--- config.mk ---
export PLATFORM = ihp-sg13g2
export DESIGN_NAME = regfile_wr_arbiter_flat
export DESIGN_NICKNAME = d
export VERILOG_FILES = /design/src/rtl/regfile_wr_arbiter_pkg.sv /design/src/rtl/regfile_wr_arbiter_if.sv /design/src/rtl/regfile_wr_arbiter_rr_arb2.sv /design/src/rtl/regfile_wr_arbiter.sv /design/src/flat_wrapper.sv
export SDC_FILE = /design/constraint.sdc
export NUM_CORES = 1
export LEC_CHECK = 0
export BUFFER_PORTS_ARGS = -buffer_cell sg13g2_buf_2
export CAP_MARGIN = 20
export CORE_MARGIN = 24
export CORE_UTILIZATION = 51
export CTS_CLUSTER_DIAMETER = 100
export DETAILED_ROUTE_END_ITERATION = 12
export PLACE_DENSITY = 0.88
export SLEW_MARGIN = 10
export SYNTH_ARGS = -nofsm -noshare
export SYNTH_HDL_FRONTEND = slang
export SYNTH_HIERARCHICAL = 1
export SYNTH_SLANG_ARGS = --single-unit
--- constraint.sdc ---
create_clock -name clk -period 2.7 [get_ports clk]
set_input_delay 0.27 -clock clk [delete_from_list [all_inputs] [get_ports clk]]
set_output_delay 0.27 -clock clk [all_outputs]
set_load 0.02 [all_outputs]
--- src/rtl/regfile_wr_arbiter_pkg.sv ---
// Shared CPU register-file constants used by the write-port arbiter.
package regfile_wr_arbiter_pkg;

  localparam int REG_AW  = 5;
  localparam int REG_NUM = 32;

  typedef logic [REG_AW-1:0] reg_addr_t;

  localparam reg_addr_t REG_ZERO = reg_addr_t'(0);

  // Requester indices; requester 1 is the reset owner of the round-robin pointer.
  localparam logic REQ_ALU  = 1'b0;
  localparam logic REQ_LOAD = 1'b1;

endpackage

--- src/rtl/regfile_wr_arbiter_if.sv ---
// Writeback request handshakes plus the decoder/write-data bus of the register file.
interface regfile_wr_arbiter_if
  import regfile_wr_arbiter_pkg::*;
#(
  parameter int DATA_W = 32,
  parameter int CNT_W  = 8
);
  logic              req0_valid;
  reg_addr_t         req0_addr;
  logic [DATA_W-1:0] req0_data;
  logic              req0_ready;

  logic              req1_valid;
  reg_addr_t         req1_addr;
  logic [DATA_W-1:0] req1_data;
  logic              req1_ready;

  logic              stall;

  reg_addr_t         dec_a;
  logic              dec_en;
  logic [DATA_W-1:0] wr_data;
  logic [CNT_W-1:0]  r0_drop_cnt;
  logic              busy;

  // Arbiter side.
  modport slave (
    input  req0_valid, req0_addr, req0_data,
    input  req1_valid, req1_addr, req1_data,
    input  stall,
    output req0_ready, req1_ready,
    output dec_a, dec_en, wr_data, r0_drop_cnt, busy
  );

  // Requester / observer side.
  modport master (
    output req0_valid, req0_addr, req0_data,
    output req1_valid, req1_addr, req1_data,
    output stall,
    input  req0_ready, req1_ready,
    input  dec_a, dec_en, wr_data, r0_drop_cnt, busy
  );

endinterface

--- src/rtl/regfile_wr_arbiter_rr_arb2.sv ---
// Two-input round-robin arbiter: combinational grant plus the last-grant pointer.
module regfile_wr_arbiter_rr_arb2
  import regfile_wr_arbiter_pkg::*;
(
  input  logic       clk,
  input  logic       rst_n,
  input  logic       stall,
  input  logic [1:0] valid,
  output logic [1:0] grant
);

  logic last_grant;

  // Grants are masked by reset so requesters never see ready while held in reset.
  always_comb begin
    grant = 2'b00;
    if (rst_n && !stall) begin
      if (valid == 2'b11) grant = (last_grant == REQ_LOAD) ? 2'b01 : 2'b10;
      else                grant = valid;
    end
  end

  always_ff @(posedge clk or negedge rst_n) begin
    if (!rst_n)      last_grant <= REQ_LOAD;
    else if (|grant) last_grant <= grant[1];
  end

endmodule

--- src/rtl/regfile_wr_arbiter.sv ---
// Register-file write-port arbiter: round-robin between ALU and load writeback, one-cycle strobe.
module regfile_wr_arbiter
  import regfile_wr_arbiter_pkg::*;
#(
  parameter int DATA_W = 32,
  parameter int CNT_W  = 8
)(
  input  logic                 clk,
  input  logic                 rst_n,
  regfile_wr_arbiter_if.slave  bus
);

  localparam logic [0:0] ST_IDLE  = 1'b0;
  localparam logic [0:0] ST_WRITE = 1'b1;

  logic [1:0]        grant;
  logic              xfer;
  reg_addr_t         sel_a;
  logic [DATA_W-1:0] sel_d;
  logic              wr_go;
  logic              drop;

  logic [0:0]        state, state_nxt;
  reg_addr_t         dec_a_q;
  logic [DATA_W-1:0] wr_data_q;
  logic [CNT_W-1:0]  cnt_q;

  regfile_wr_arbiter_rr_arb2 u_arb (
    .clk   (clk),
    .rst_n (rst_n),
    .stall (bus.stall),
    .valid ({bus.req1_valid, bus.req0_valid}),
    .grant (grant)
  );

  assign bus.req0_ready = grant[0];
  assign bus.req1_ready = grant[1];

  assign xfer  = |grant;
  assign sel_a = grant[1] ? bus.req1_addr : bus.req0_addr;
  assign sel_d = grant[1] ? bus.req1_data : bus.req0_data;
  // Register 0 is hardwired: accept the write, never strobe it.
  assign wr_go = xfer && (sel_a != REG_ZERO);
  assign drop  = xfer && (sel_a == REG_ZERO);

  always_comb begin
    state_nxt = ST_IDLE;
    if (wr_go) state_nxt = ST_WRITE;
  end

  always_ff @(posedge clk or negedge rst_n) begin
    if (!rst_n) begin
      state     <= ST_IDLE;
      dec_a_q   <= REG_ZERO;
      wr_data_q <= '0;
      cnt_q     <= '0;
    end else begin
      state <= state_nxt;
      if (wr_go) begin
        dec_a_q   <= sel_a;
        wr_data_q <= sel_d;
      end
      if (drop && (cnt_q != {CNT_W{1'b1}})) cnt_q <= cnt_q + 1'b1;
    end
  end

  assign bus.dec_en      = (state == ST_WRITE);
  assign bus.busy        = (state == ST_WRITE);
  assign bus.dec_a       = dec_a_q;
  assign bus.wr_data     = wr_data_q;
  assign bus.r0_drop_cnt = cnt_q;

endmodule

--- src/flat_wrapper.sv ---
// flat-port wrapper written by rule: the top's interface ports become plain ports
module regfile_wr_arbiter_flat import regfile_wr_arbiter_pkg::*;
#(
  parameter int DATA_W = 32,
  parameter int CNT_W  = 8
)
  (clk, rst_n, bus_req0_valid, bus_req0_addr, bus_req0_data, bus_req1_valid, bus_req1_addr, bus_req1_data, bus_stall, bus_req0_ready, bus_req1_ready, bus_dec_a, bus_dec_en, bus_wr_data, bus_r0_drop_cnt, bus_busy);
  regfile_wr_arbiter_if #(.DATA_W(DATA_W), .CNT_W(CNT_W)) bus_i ();
  input  logic clk;
  input  logic rst_n;
  input wire logic [$bits(bus_i.req0_valid)-1:0] bus_req0_valid;
  input wire logic [$bits(bus_i.req0_addr)-1:0] bus_req0_addr;
  input wire logic [$bits(bus_i.req0_data)-1:0] bus_req0_data;
  input wire logic [$bits(bus_i.req1_valid)-1:0] bus_req1_valid;
  input wire logic [$bits(bus_i.req1_addr)-1:0] bus_req1_addr;
  input wire logic [$bits(bus_i.req1_data)-1:0] bus_req1_data;
  input wire logic [$bits(bus_i.stall)-1:0] bus_stall;
  output wire logic [$bits(bus_i.req0_ready)-1:0] bus_req0_ready;
  output wire logic [$bits(bus_i.req1_ready)-1:0] bus_req1_ready;
  output wire logic [$bits(bus_i.dec_a)-1:0] bus_dec_a;
  output wire logic [$bits(bus_i.dec_en)-1:0] bus_dec_en;
  output wire logic [$bits(bus_i.wr_data)-1:0] bus_wr_data;
  output wire logic [$bits(bus_i.r0_drop_cnt)-1:0] bus_r0_drop_cnt;
  output wire logic [$bits(bus_i.busy)-1:0] bus_busy;
  assign bus_i.req0_valid = bus_req0_valid;
  assign bus_i.req0_addr = bus_req0_addr;
  assign bus_i.req0_data = bus_req0_data;
  assign bus_i.req1_valid = bus_req1_valid;
  assign bus_i.req1_addr = bus_req1_addr;
  assign bus_i.req1_data = bus_req1_data;
  assign bus_i.stall = bus_stall;
  assign bus_req0_ready = bus_i.req0_ready;
  assign bus_req1_ready = bus_i.req1_ready;
  assign bus_dec_a = bus_i.dec_a;
  assign bus_dec_en = bus_i.dec_en;
  assign bus_wr_data = bus_i.wr_data;
  assign bus_r0_drop_cnt = bus_i.r0_drop_cnt;
  assign bus_busy = bus_i.busy;
  regfile_wr_arbiter #(.DATA_W(DATA_W), .CNT_W(CNT_W)) u_core (.clk(clk), .rst_n(rst_n), .bus(bus_i));
endmodule
== After elaboration in Yosys (flattened, before gate mapping) ==
Index checks and enable logic that the tools add are counted.

* Register bits: 47
* Input port bits: 79

* $add $sub $neg: 1
* Equality and inequality tests: 2
* Mux-type cells: 6
* Reductions and logical operators: 8

{| class="wikitable"
|+ Operator list
! operator !! number
|-
| 32-bit 2-to-1 mux || 1
|-
| 8-bit by 1-bit adder with 8-bit output, second input constant || 1
|-
| 8-bit inequality test, second input constant || 1
|-
| 2-bit 2-to-1 mux || 3
|-
| 5-bit logical NOT || 1
|-
| 5-bit 2-to-1 mux || 1
|-
| 5-bit nonzero test || 1
|-
| 1-bit logical AND || 4
|-
| 2-bit == test, second input constant || 1
|-
| 2-bit OR reduction || 1
|-
| 1-bit logical NOT || 1
|-
| 1-bit 2-to-1 mux || 1
|}

== Logic depth before layout (Yosys ltp) ==
Gate-level depths: netlist of the first run.

* Depth in word-level cells: 7
* Gate-level depth with buffers: 9

== By module ==
The synthesis of the first run kept the hierarchy.

{| class="wikitable"
|+ Modules (own cells, without submodules)
! module !! times used !! cells each !! area an instance (um2) !! sequential area each (um2)
|-
| regfile_wr_arbiter || 1 || 246 || 4029.7 || 2253.5
|-
| regfile_wr_arbiter_rr_arb2 || 1 || 8 || 114.3 || 49.0
|}

== Worst setup path after synthesis of the first run ==
Ideal clock, no wire load.

* Path kind: input-to-reg
* Start point: input port bus_stall
* End point: register u_core.cnt_q[3], in the netlist u_core/bus.r0_drop_cnt[3]
* Library setup time: 0.125 ns
* Data arrival time: 1.540 ns
* Data required time: 2.575 ns
* Slack: 1.035 ns
* Cell stages on the path: 7
* Buffers on the path: 0
* Path through: nand3b_1 a21oi_1 nand2b_1 or4_1 a221oi_1 nand4_1 xnor2_1

* Longest elaborated chain between the ends: 7
* Elaborated cells between the ends (all ways): 8
* Classes of those cells: mux (2); reduce/logical (6)

{| class="wikitable"
|+ RTL lines
! element !! RTL line !! RTL
|-
| start: declaration || flat_wrapper.sv:17 || <nowiki>input wire logic [$bits(bus_i.stall)-1:0] bus_stall;</nowiki>
|-
| 1-bit logical NOT * || regfile_wr_arbiter_rr_arb2.sv:17 || <nowiki>if (rst_n && !stall) begin</nowiki>
|-
| 1-bit logical AND * || regfile_wr_arbiter_rr_arb2.sv:17 ||
|-
| 2-bit 2-to-1 mux * || regfile_wr_arbiter_rr_arb2.sv:17 ||
|-
| via bus_req1_ready || flat_wrapper.sv:19 || <nowiki>output wire logic [$bits(bus_i.req1_ready)-1:0] bus_req1_ready;</nowiki>
|-
| 5-bit 2-to-1 mux || regfile_wr_arbiter.sv:40 || <nowiki>assign sel_a = grant[1] ? bus.req1_addr : bus.req0_addr;</nowiki>
|-
| 5-bit logical NOT || regfile_wr_arbiter.sv:44 || <nowiki>assign drop = xfer && (sel_a == REG_ZERO);</nowiki>
|-
| 1-bit logical AND * || regfile_wr_arbiter.sv:44 ||
|-
| 1-bit logical AND * || regfile_wr_arbiter.sv:63 || <nowiki>if (drop && (cnt_q != {CNT_W{1'b1}})) cnt_q <= cnt_q + 1'b1;</nowiki>
|-
| end signal: assignment || regfile_wr_arbiter.sv:63 ||
|-
| end: declaration || regfile_wr_arbiter.sv:26 || <nowiki>logic [CNT_W-1:0] cnt_q;</nowiki>
|}

Mark *: on every way through the listed nets, which the timed path passes. The rest lies on a longest branch.
A chain may end at the register's enable or synchronous reset.

== Worst setup path in the final report of the first run ==
* Start point: input port rst_n
* End point: register u_core.wr_data_q[13], in the netlist u_core/bus.wr_data[13]

* Longest elaborated chain between the ends: 5
* Elaborated cells between the ends (all ways): 7
* Classes of those cells: mux (3); reduce/logical (4)

{| class="wikitable"
|+ RTL lines
! element !! RTL line !! RTL
|-
| start: declaration || flat_wrapper.sv:10 || <nowiki>input logic rst_n;</nowiki>
|-
| 1-bit logical AND * || regfile_wr_arbiter_rr_arb2.sv:17 ||
|-
| 2-bit 2-to-1 mux * || regfile_wr_arbiter_rr_arb2.sv:17 ||
|-
| 5-bit 2-to-1 mux || regfile_wr_arbiter.sv:40 ||
|-
| 5-bit nonzero test || regfile_wr_arbiter.sv:43 || <nowiki>assign wr_go = xfer && (sel_a != REG_ZERO);</nowiki>
|-
| 1-bit logical AND || regfile_wr_arbiter.sv:43 ||
|-
| end signal: assignment || regfile_wr_arbiter.sv:61 || <nowiki>wr_data_q <= sel_d;</nowiki>
|-
| end: declaration || regfile_wr_arbiter.sv:25 || <nowiki>logic [DATA_W-1:0] wr_data_q;</nowiki>
|}

Every way passes the cells marked *; elsewhere a longest branch is shown, timed or not.

==> impl_metrics.yaml, run 1 <==
place:
  io_buffer_count: 127
  dpl.hpwl_um: 9410
  post_detailed_placement_cell_area_um2: 5380
  gp_congestion: 0.561
  pre_cts_ws_ns: 0.700
clocking:
  cts_tree: "built"
  tritoncts_num_sinks: 47
  cts_made_buffers: 9
  clock_latency_ns: 0.22
  post-cts-setup-buffer-count: 0
  max-clock-path-buffers: 2
  cts.root.buffer_cell: "sg13g2_buf_4"
  ctsHoldBuffers: 0
  worst_setup_hold_path_clk_slew_ns: 0.05
  cts_repair_resize_count: 0
  htreeDepth: 3
sta:
  finalHoldViolCount: 0
  setup_tns_ns: 0
  fmax_mhz: 563
  relSlewSlack_pct: 87.5
  pins_over_their_fanout_limit: 0
  worst_slew_pin_slew_ns: 0.313
  final_min_period_over_clock_period_pct: 65.8
  rsz0062_at_grt: "false"
  fin_skew_ns: 0.00185
  report.final.slew_viol_count: 0
  final_critical_path_setup_slack_ns: 0.924
  report.final.setup_viol: 0
  tmin_final_ns: 1.78
run:
  timing.max_cap.violations: 0
yosys:
  syn_nets: 333
  syn_inst: 254
  synth.lib_cells_used.distinct: 23
  synth-seq-area-share_pct: 55.6
  post-synth-top-count-cell: "sg13g2_a21oi_1"
  synth-warning-count: 5
  synth_top_cell_by_area: "sg13g2_dfrbpq_1"
  synth_area_um2: 4140
  syn-mean-instance-area_um2: 16.3
  synthTopCellsByArea: "sg13g2_dfrbpq_1, sg13g2_a21oi_1, sg13g2_and2_1, sg13g2_nor2_1, sg13g2_buf_1"
  synth_top_cells_by_count: "sg13g2_a21oi_1, sg13g2_dfrbpq_1, sg13g2_and2_1, sg13g2_nor2_1, sg13g2_buf_1"
  ys_dominant_reg_cell: "sg13g2_dfrbpq_1"
  synth_register_bits: 47
  synth_largest_type_area_fraction_pct: 55.6
layout:
  syn2layout_area_growth_pct: 33.2
  share_of_post_route_cells_with_drive_strength_above_1_pct: 34.0
  finalNetCount: 483
  register_area_um2: 2300
  fill_cells: 375
  postLayoutCoreUtil_pct: 70.7
  multi_input_comb_area_um2: 1680
  design_area_um2: 5520
  insertedDiodeCount: 0
critical_path:
  worst_ep_required_time_ns: 2.80
  worstReg2RegEnd: "u_core/bus.wr_data[13]$_DFFE_PN0P_"
  worstRegToRegCells: 10
  worstSetupStartpointType: "primary input"
  worstSetupEndpointType: "register"
  startpoint: "rst_n"
  endpoint: "u_core/bus.wr_data[13]$_DFFE_PN0P_"
  r2r-start: "u_core/u_arb/last_grant$_DFFE_PN1P_"
  setup.worst_path.class: "in -> reg"
  worst-path-max-fanout: 8
  crit_arrival_ns: 1.88
  ff2ff_setup_slack_ns: 0.96
floorplan:
  initial_core_utilization_pct: 53.1
  pin_count: 128
  die_width_um: 138
  fp.dieArea_um2: 19100
  fp.coreArea_um2: 7800
  die_height_um: 138
  taps: 0
  floorplan.rows: 23
detailed_routing:
  vias: 2287
  routed_wirelength_um: 10900
  dr.first_iter.drc_count: 203
  post_route_ant_nets: 0
  route.detailed.drc: 0
  drt-pass1-iter-count: 4
  viasPerCell: 5.67
  wl_per_cell_um: 27.1
pwr:
  power_dens_cells_nw_per_um2: 328
  pwr-share-comb_pct: 21.1
  leakage_nw: 178
  internal_mw: 1.39
  worst_ir_drop_vdd_mv: 3.64
  clkPwrFrac_pct: 14.9
  power_switching_uw: 419
  post-layout-total-power_mw: 1.81
  pwr-share-seq_pct: 64.0
  swShare_pct: 23.2
global_routing:
  grt_start_max_net_pins: 9
  initial_antenna_violation_count: 0
  grt.total_usage_pct: 7.60
  grt_pass1_wl_um: 16100
  grt_remaining_overflow: 0
  grt_pass1_vias: 2295
min_path:
  hp-class: "in -> reg"
run_status:
  outcome: "finished, final reports clean"
[metal layers]
metal	GRT usage (%)	share of wire, %	vias up	wire length [um]
Metal5	0	0.027	-	3
Metal2	20.8	57	1047	6260
Metal1	-	-	1197	-
Metal3	10.8	41	41	4490
Metal4	0	1.7	2	183
[stage by stage]
step,cells,hold WS (ns)
3_3_place_gp,393,0.284
5_1_grt,403,0.245
3_5_place_dp,393,0.292
2_1_floorplan,254,0.283
6_report,403,0.261
4_1_cts,403,0.254
[worst min path at each step]
stage                                               start                                     to  slack (ns)  cells past startpoint
finish                                  bus_req0_data[12]     u_core/bus.wr_data[12]$_DFFE_PN0P_        0.26                      3
global route                             bus_req0_data[1]      u_core/bus.wr_data[1]$_DFFE_PN0P_        0.24                      3
CTS                                     bus_req0_data[12]     u_core/bus.wr_data[12]$_DFFE_PN0P_        0.25                      3
detailed placement        u_core/bus.dec_a[4]$_DFFE_PN0P_        u_core/bus.dec_a[4]$_DFFE_PN0P_        0.29                      2
global placement    u_core/bus.r0_drop_cnt[3]$_DFFE_PN0P_  u_core/bus.r0_drop_cnt[3]$_DFFE_PN0P_        0.28                      1
floorplan             u_core/u_arb/last_grant$_DFFE_PN1P_    u_core/u_arb/last_grant$_DFFE_PN1P_        0.28                      1
[cell families (layout without fill, tap and decap cells)]
kind of cell / after synthesis / after routing / share of synthesized area (%)
flip-flops: 47 / 47 / 55.6
AND/OR/NAND/NOR: 94 / 94 / 19.6
buffers and inverters: 23 / 172 / 3.85
AO/OA/AOI/OAI: 83 / 83 / 18.4
multiplexers: 1 / 1 / 0.438
XOR/XNOR: 6 / 6 / 2.10
[layout by cell type, fill, tap and decap left out, types with 2 or more instances in the layout]
master,n
sg13g2_a21oi_1,74
sg13g2_and2_1,37
sg13g2_buf_1,28
sg13g2_buf_2,127
sg13g2_buf_4,9
sg13g2_dfrbpq_1,47
sg13g2_inv_1,7
sg13g2_nand2_1,4
sg13g2_nand2b_1,4
sg13g2_nand3_1,2
sg13g2_nand3b_1,2
sg13g2_nand4_1,4
sg13g2_nor2_1,36
sg13g2_o21ai_1,6
sg13g2_or4_1,2
sg13g2_xnor2_1,5
[power groups by stage]
stage	clock [mW]	sequential [mW]	combinational, mW
detailed placement	0	1.17	0.386
CTS	0.275	1.16	0.387
global route	0.300	1.17	0.417
global placement	0	1.17	0.374
floorplan	0	1.24	0.103
finish	0.270	1.16	0.381
[registers in the layout, summed over array words and instances, names as in the netlist]
register,cells
u_core/bus.busy,1
u_core/bus.dec_a,5
u_core/u_arb/last_grant,1
u_core/bus.wr_data,32
u_core/bus.r0_drop_cnt,8
[critical path, cell delays in order]
cell,delay (ns)
sg13g2_buf_2,0.11
sg13g2_nand3b_1,0.12
sg13g2_a21oi_1,0.22
sg13g2_buf_1,0.20
sg13g2_nand2b_1,0.13
sg13g2_nor4_1,0.13
sg13g2_a22oi_1,0.22
sg13g2_buf_1,0.18
sg13g2_buf_1,0.16
sg13g2_nor2_1,0.09
sg13g2_a21oi_1,0.05
[final cells by class]
class,instances,area share (%)
flip-flops and latches,47,41.7
multi-input cells,184,30.5
repair buffers,155,24.6
clock buffers,9,2.37
inverters,7,0.789
clock inverters,1,0.0986
Power figures use the tool's default switching activity.
==> inputs of run 2 (changes only) <==
--- a/config.mk
+++ b/config.mk
@@ -5,13 +5,14 @@
 export SDC_FILE = /design/constraint.sdc
 export NUM_CORES = 1
 export LEC_CHECK = 0
+export ABC_AREA = 1
 export BUFFER_PORTS_ARGS = -buffer_cell sg13g2_buf_2
 export CAP_MARGIN = 20
 export CORE_MARGIN = 24
-export CORE_UTILIZATION = 51
+export CORE_UTILIZATION = 48
 export CTS_CLUSTER_DIAMETER = 100
 export DETAILED_ROUTE_END_ITERATION = 12
-export PLACE_DENSITY = 0.88
+export PLACE_DENSITY = 0.82
 export SLEW_MARGIN = 10
 export SYNTH_ARGS = -nofsm -noshare
 export SYNTH_HDL_FRONTEND = slang
==> constraint.sdc (replaced) <==
create_clock -name clk -period 1.8 [get_ports clk]
set_input_delay 0.18 -clock clk [delete_from_list [all_inputs] [get_ports clk]]
set_output_delay 0.18 -clock clk [all_outputs]
set_load 0.02 [all_outputs]
==> impl_metrics.yaml, run 2 <==
detailed_routing:
  route.detailed.drc: 0
  viasPerCell: 5.33
  vias: 2386
  wl_per_cell_um: 25.1
  post_route_ant_nets: 0
  wirelength_metal2_um: 6230
  dr.first_iter.drc_count: 138
  wl_metal3_um: 4860
  drt-pass1-iter-count: 6
  metal4RoutedLength_um: 170
  routed_wirelength_um: 11300
critical_path:
  worst_path_bufs_invs: 4
  worstSetupEndpointType: "register"
  worst-path-max-fanout: 8
  cp_cell_sequence: "inv_1 > nand2_1 > nand2_2 > nor2b_2 > inv_1 > buf_1 > nand2_1 > nand2_1 > nor2_1 > nand2_1 > nor3_2 > buf_8 > nand2_2 > nand2_1 > nand2_1"
  crit_arrival_ns: 1.67
  worst_path_largest_cell_delay_ns: 0.20
  worst_path_max_delay_cell: "sg13g2_dfrbpq_1"
  worstSetupStartpointType: "register"
  worst_ep_required_time_ns: 1.89
  worst_path_most_repeated_cell: "sg13g2_nand2_1"
  r2r-start: "u_core/u_arb/last_grant$_DFFE_PN1P_"
  worstReg2RegEnd: "u_core/bus.r0_drop_cnt[1]$_DFFE_PN0P_"
  worstSetupPathDepth: 15
  worstRegToRegCells: 15
  ff2ff_setup_slack_ns: 0.22
  critPathTopFamily: "simple AND/OR/NAND/NOR gates"
  setup.worst_path.class: "reg -> reg"
layout:
  finalNetCount: 528
  syn2layout_area_growth_pct: 34.6
  final_common_cell: "sg13g2_buf_2"
  share_of_post_route_cells_with_drive_strength_above_1_pct: 33.9
  postLayoutCoreUtil_pct: 68.2
  flip_flop_count_of_the_largest_register_all_copies_and_words_added: 32
  insertedDiodeCount: 0
  final_cell_mix: "sg13g2_buf_2, sg13g2_nand2_1, sg13g2_o21ai_1"
yosys:
  synth-seq-area-share_pct: 52.7
  post_synth_mux_area_share_pct: 0
  synth_xor_xnor_area_share_pct: 1.33
  synth.lib_cells_used.distinct: 22
  synth-warning-count: 5
  synth_register_bits: 47
  synth_area_um2: 4370
  synth_top_cells_by_count: "sg13g2_nand2_1, sg13g2_o21ai_1, sg13g2_dfrbpq_1, sg13g2_nand2b_1, sg13g2_inv_1"
  main_combinational_cell_family_by_area_after_synthesis: "simple AND/OR/NAND/NOR gates"
  synth_largest_type_area_fraction_pct: 52.7
  syn_inst: 293
  syn-mean-instance-area_um2: 14.9
  post-synth-top-count-cell: "sg13g2_nand2_1"
  synthSimpleGateAreaFrac_pct: 25.2
  ys_dominant_reg_cell: "sg13g2_dfrbpq_1"
  synth_compound_gate_area_share_pct: 15.4
  synthTopCellsByArea: "sg13g2_dfrbpq_1, sg13g2_o21ai_1, sg13g2_nand2_1, sg13g2_nand2b_1, sg13g2_inv_1"
  syn_nets: 372
  synth_top_cell_by_area: "sg13g2_dfrbpq_1"
sta:
  fmax_mhz: 634
  hold_ws_ns: 0.171
  setup_tns_ns: 0
  report.final.setup_viol: 0
  final_min_period_over_clock_period_pct: 87.6
  pins_over_their_fanout_limit: 0
  relSlewSlack_pct: 84.6
  report.final.slew_viol_count: 0
  rsz0062_at_grt: "false"
  finalHoldViolCount: 0
  tmin_final_ns: 1.58
  worst_slew_pin_slew_ns: 0.386
  fin_skew_ns: 0.00747
global_routing:
  grt_pass1_vias: 2443
  initial_antenna_violation_count: 0
  grt.total_usage_pct: 7.39
  grt_start_max_net_pins: 9
  grt_pass1_wl_um: 16400
  grt_remaining_overflow: 0
clocking:
  max-clock-path-buffers: 2
  clock_latency_ns: 0.22
  cts_repair_resize_count: 0
  worst_setup_hold_path_clk_slew_ns: 0.05
  tritoncts_num_sinks: 47
  cts.root.buffer_cell: "sg13g2_buf_4"
  post-cts-setup-buffer-count: 0
  cts_tree: "built"
  htreeDepth: 3
  ctsHoldBuffers: 0
  cts_made_buffers: 9
floorplan:
  taps: 0
  floorplan.rows: 24
  die_width_um: 143
  pin_count: 128
  initial_core_utilization_pct: 50.7
  fp.coreArea_um2: 8620
  fp.dieArea_um2: 20600
  die_height_um: 143
place:
  dpl.hpwl_um: 9490
  io_buffer_count: 127
  gp_congestion: 0.558
run_status:
  outcome: "finished, final reports clean"
min_path:
  number_of_cells_traversed_by_the_worst_hold_path: 3
  hp-class: "in -> reg"
  min_to: "u_core/u_arb/last_grant$_DFFE_PN1P_"
  hold_start: "bus_req0_valid"
pwr:
  worst_ir_drop_vdd_mv: 8.28
  power_dens_cells_nw_per_um2: 470
  leakage_nw: 212
run:
  timing.max_cap.violations: 0
[run 2: changes by cell type in the layout (fill, tap and decap cells not counted), moves of 3 or more]
cell and delta:
sg13g2_a21oi_1 -71, sg13g2_nand2_1 +69, sg13g2_o21ai_1 +65, sg13g2_and2_1 -37
sg13g2_nand2b_1 +32, sg13g2_nor2_1 -30, sg13g2_inv_1 +10, sg13g2_buf_8 +6
sg13g2_nand3_1 +6, sg13g2_nand4_1 -3
[run 2: worst max-delay path by stage]
stage                                         from                               endpoint  slack (ns)
3_3_place_gp                                 rst_n  u_core/bus.r0_drop_cnt[5]$_DFFE_PN0P_        0.16
2_1_floorplan                                rst_n        u_core/bus.dec_a[1]$_DFFE_PN0P_        0.44
4_1_cts        u_core/u_arb/last_grant$_DFFE_PN1P_  u_core/bus.r0_drop_cnt[1]$_DFFE_PN0P_        0.15
3_5_place_dp                                 rst_n  u_core/bus.r0_drop_cnt[1]$_DFFE_PN0P_        0.12
6_report       u_core/u_arb/last_grant$_DFFE_PN1P_  u_core/bus.r0_drop_cnt[1]$_DFFE_PN0P_        0.22
5_1_grt        u_core/u_arb/last_grant$_DFFE_PN1P_     u_core/bus.wr_data[30]$_DFFE_PN0P_        0.04
[run 2: final cells by class]
class	instances	area (um2)
fillers	426	2750
flip-flops and latches	47	2300
multi-input cells	212	1830
repair buffers	162	1520
clock buffers	9	131
inverters	17	94.3
clock inverters	1	5.44
[run 2: layer usage]
layer / up-vias / share of wire [%] / track usage (%)
Metal5: - / 0.018 / 0
Metal2: 1041 / 55 / 19.5
Metal4: 2 / 1.5 / 0
Metal3: 42 / 43 / 11.1
Metal1: 1301 / - / -
[run 2: worst min-delay path: stages]
cell and delay [ns]:
sg13g2_buf_2 0.07, sg13g2_a21oi_1 0.08, sg13g2_nor2_1 0.03
[run 2: where the power goes]
group | internal [mW] | switching, mW
Combinational | 0.260 | 0.351
Sequential | 1.68 | 0.0746
Clock | 0.186 | 0.212
[run 2: stage by stage]
stage | cell area (um2) | power (mW) | cells | worst slack (ns)
after detailed placement | 5710 | 2.39 | 436 | 0.120
after floorplan | 4370 | 2.06 | 293 | 0.439
after global routing | 5880 | 2.89 | 448 | 0.0407
after CTS | 5850 | 2.79 | 446 | 0.148
final | 5880 | 2.76 | 448 | 0.223
after global placement | 5710 | 2.37 | 436 | 0.156
[run 2: kinds of logic (layout without fill, tap and decap cells)]
family	Yosys count	count (layout)
AOI/OAI and AO/OA	74	74
xor gates and xnor gates	4	4
buffers and inverters	34	189
DFF	47	47
and+or+nand+nor	134	134
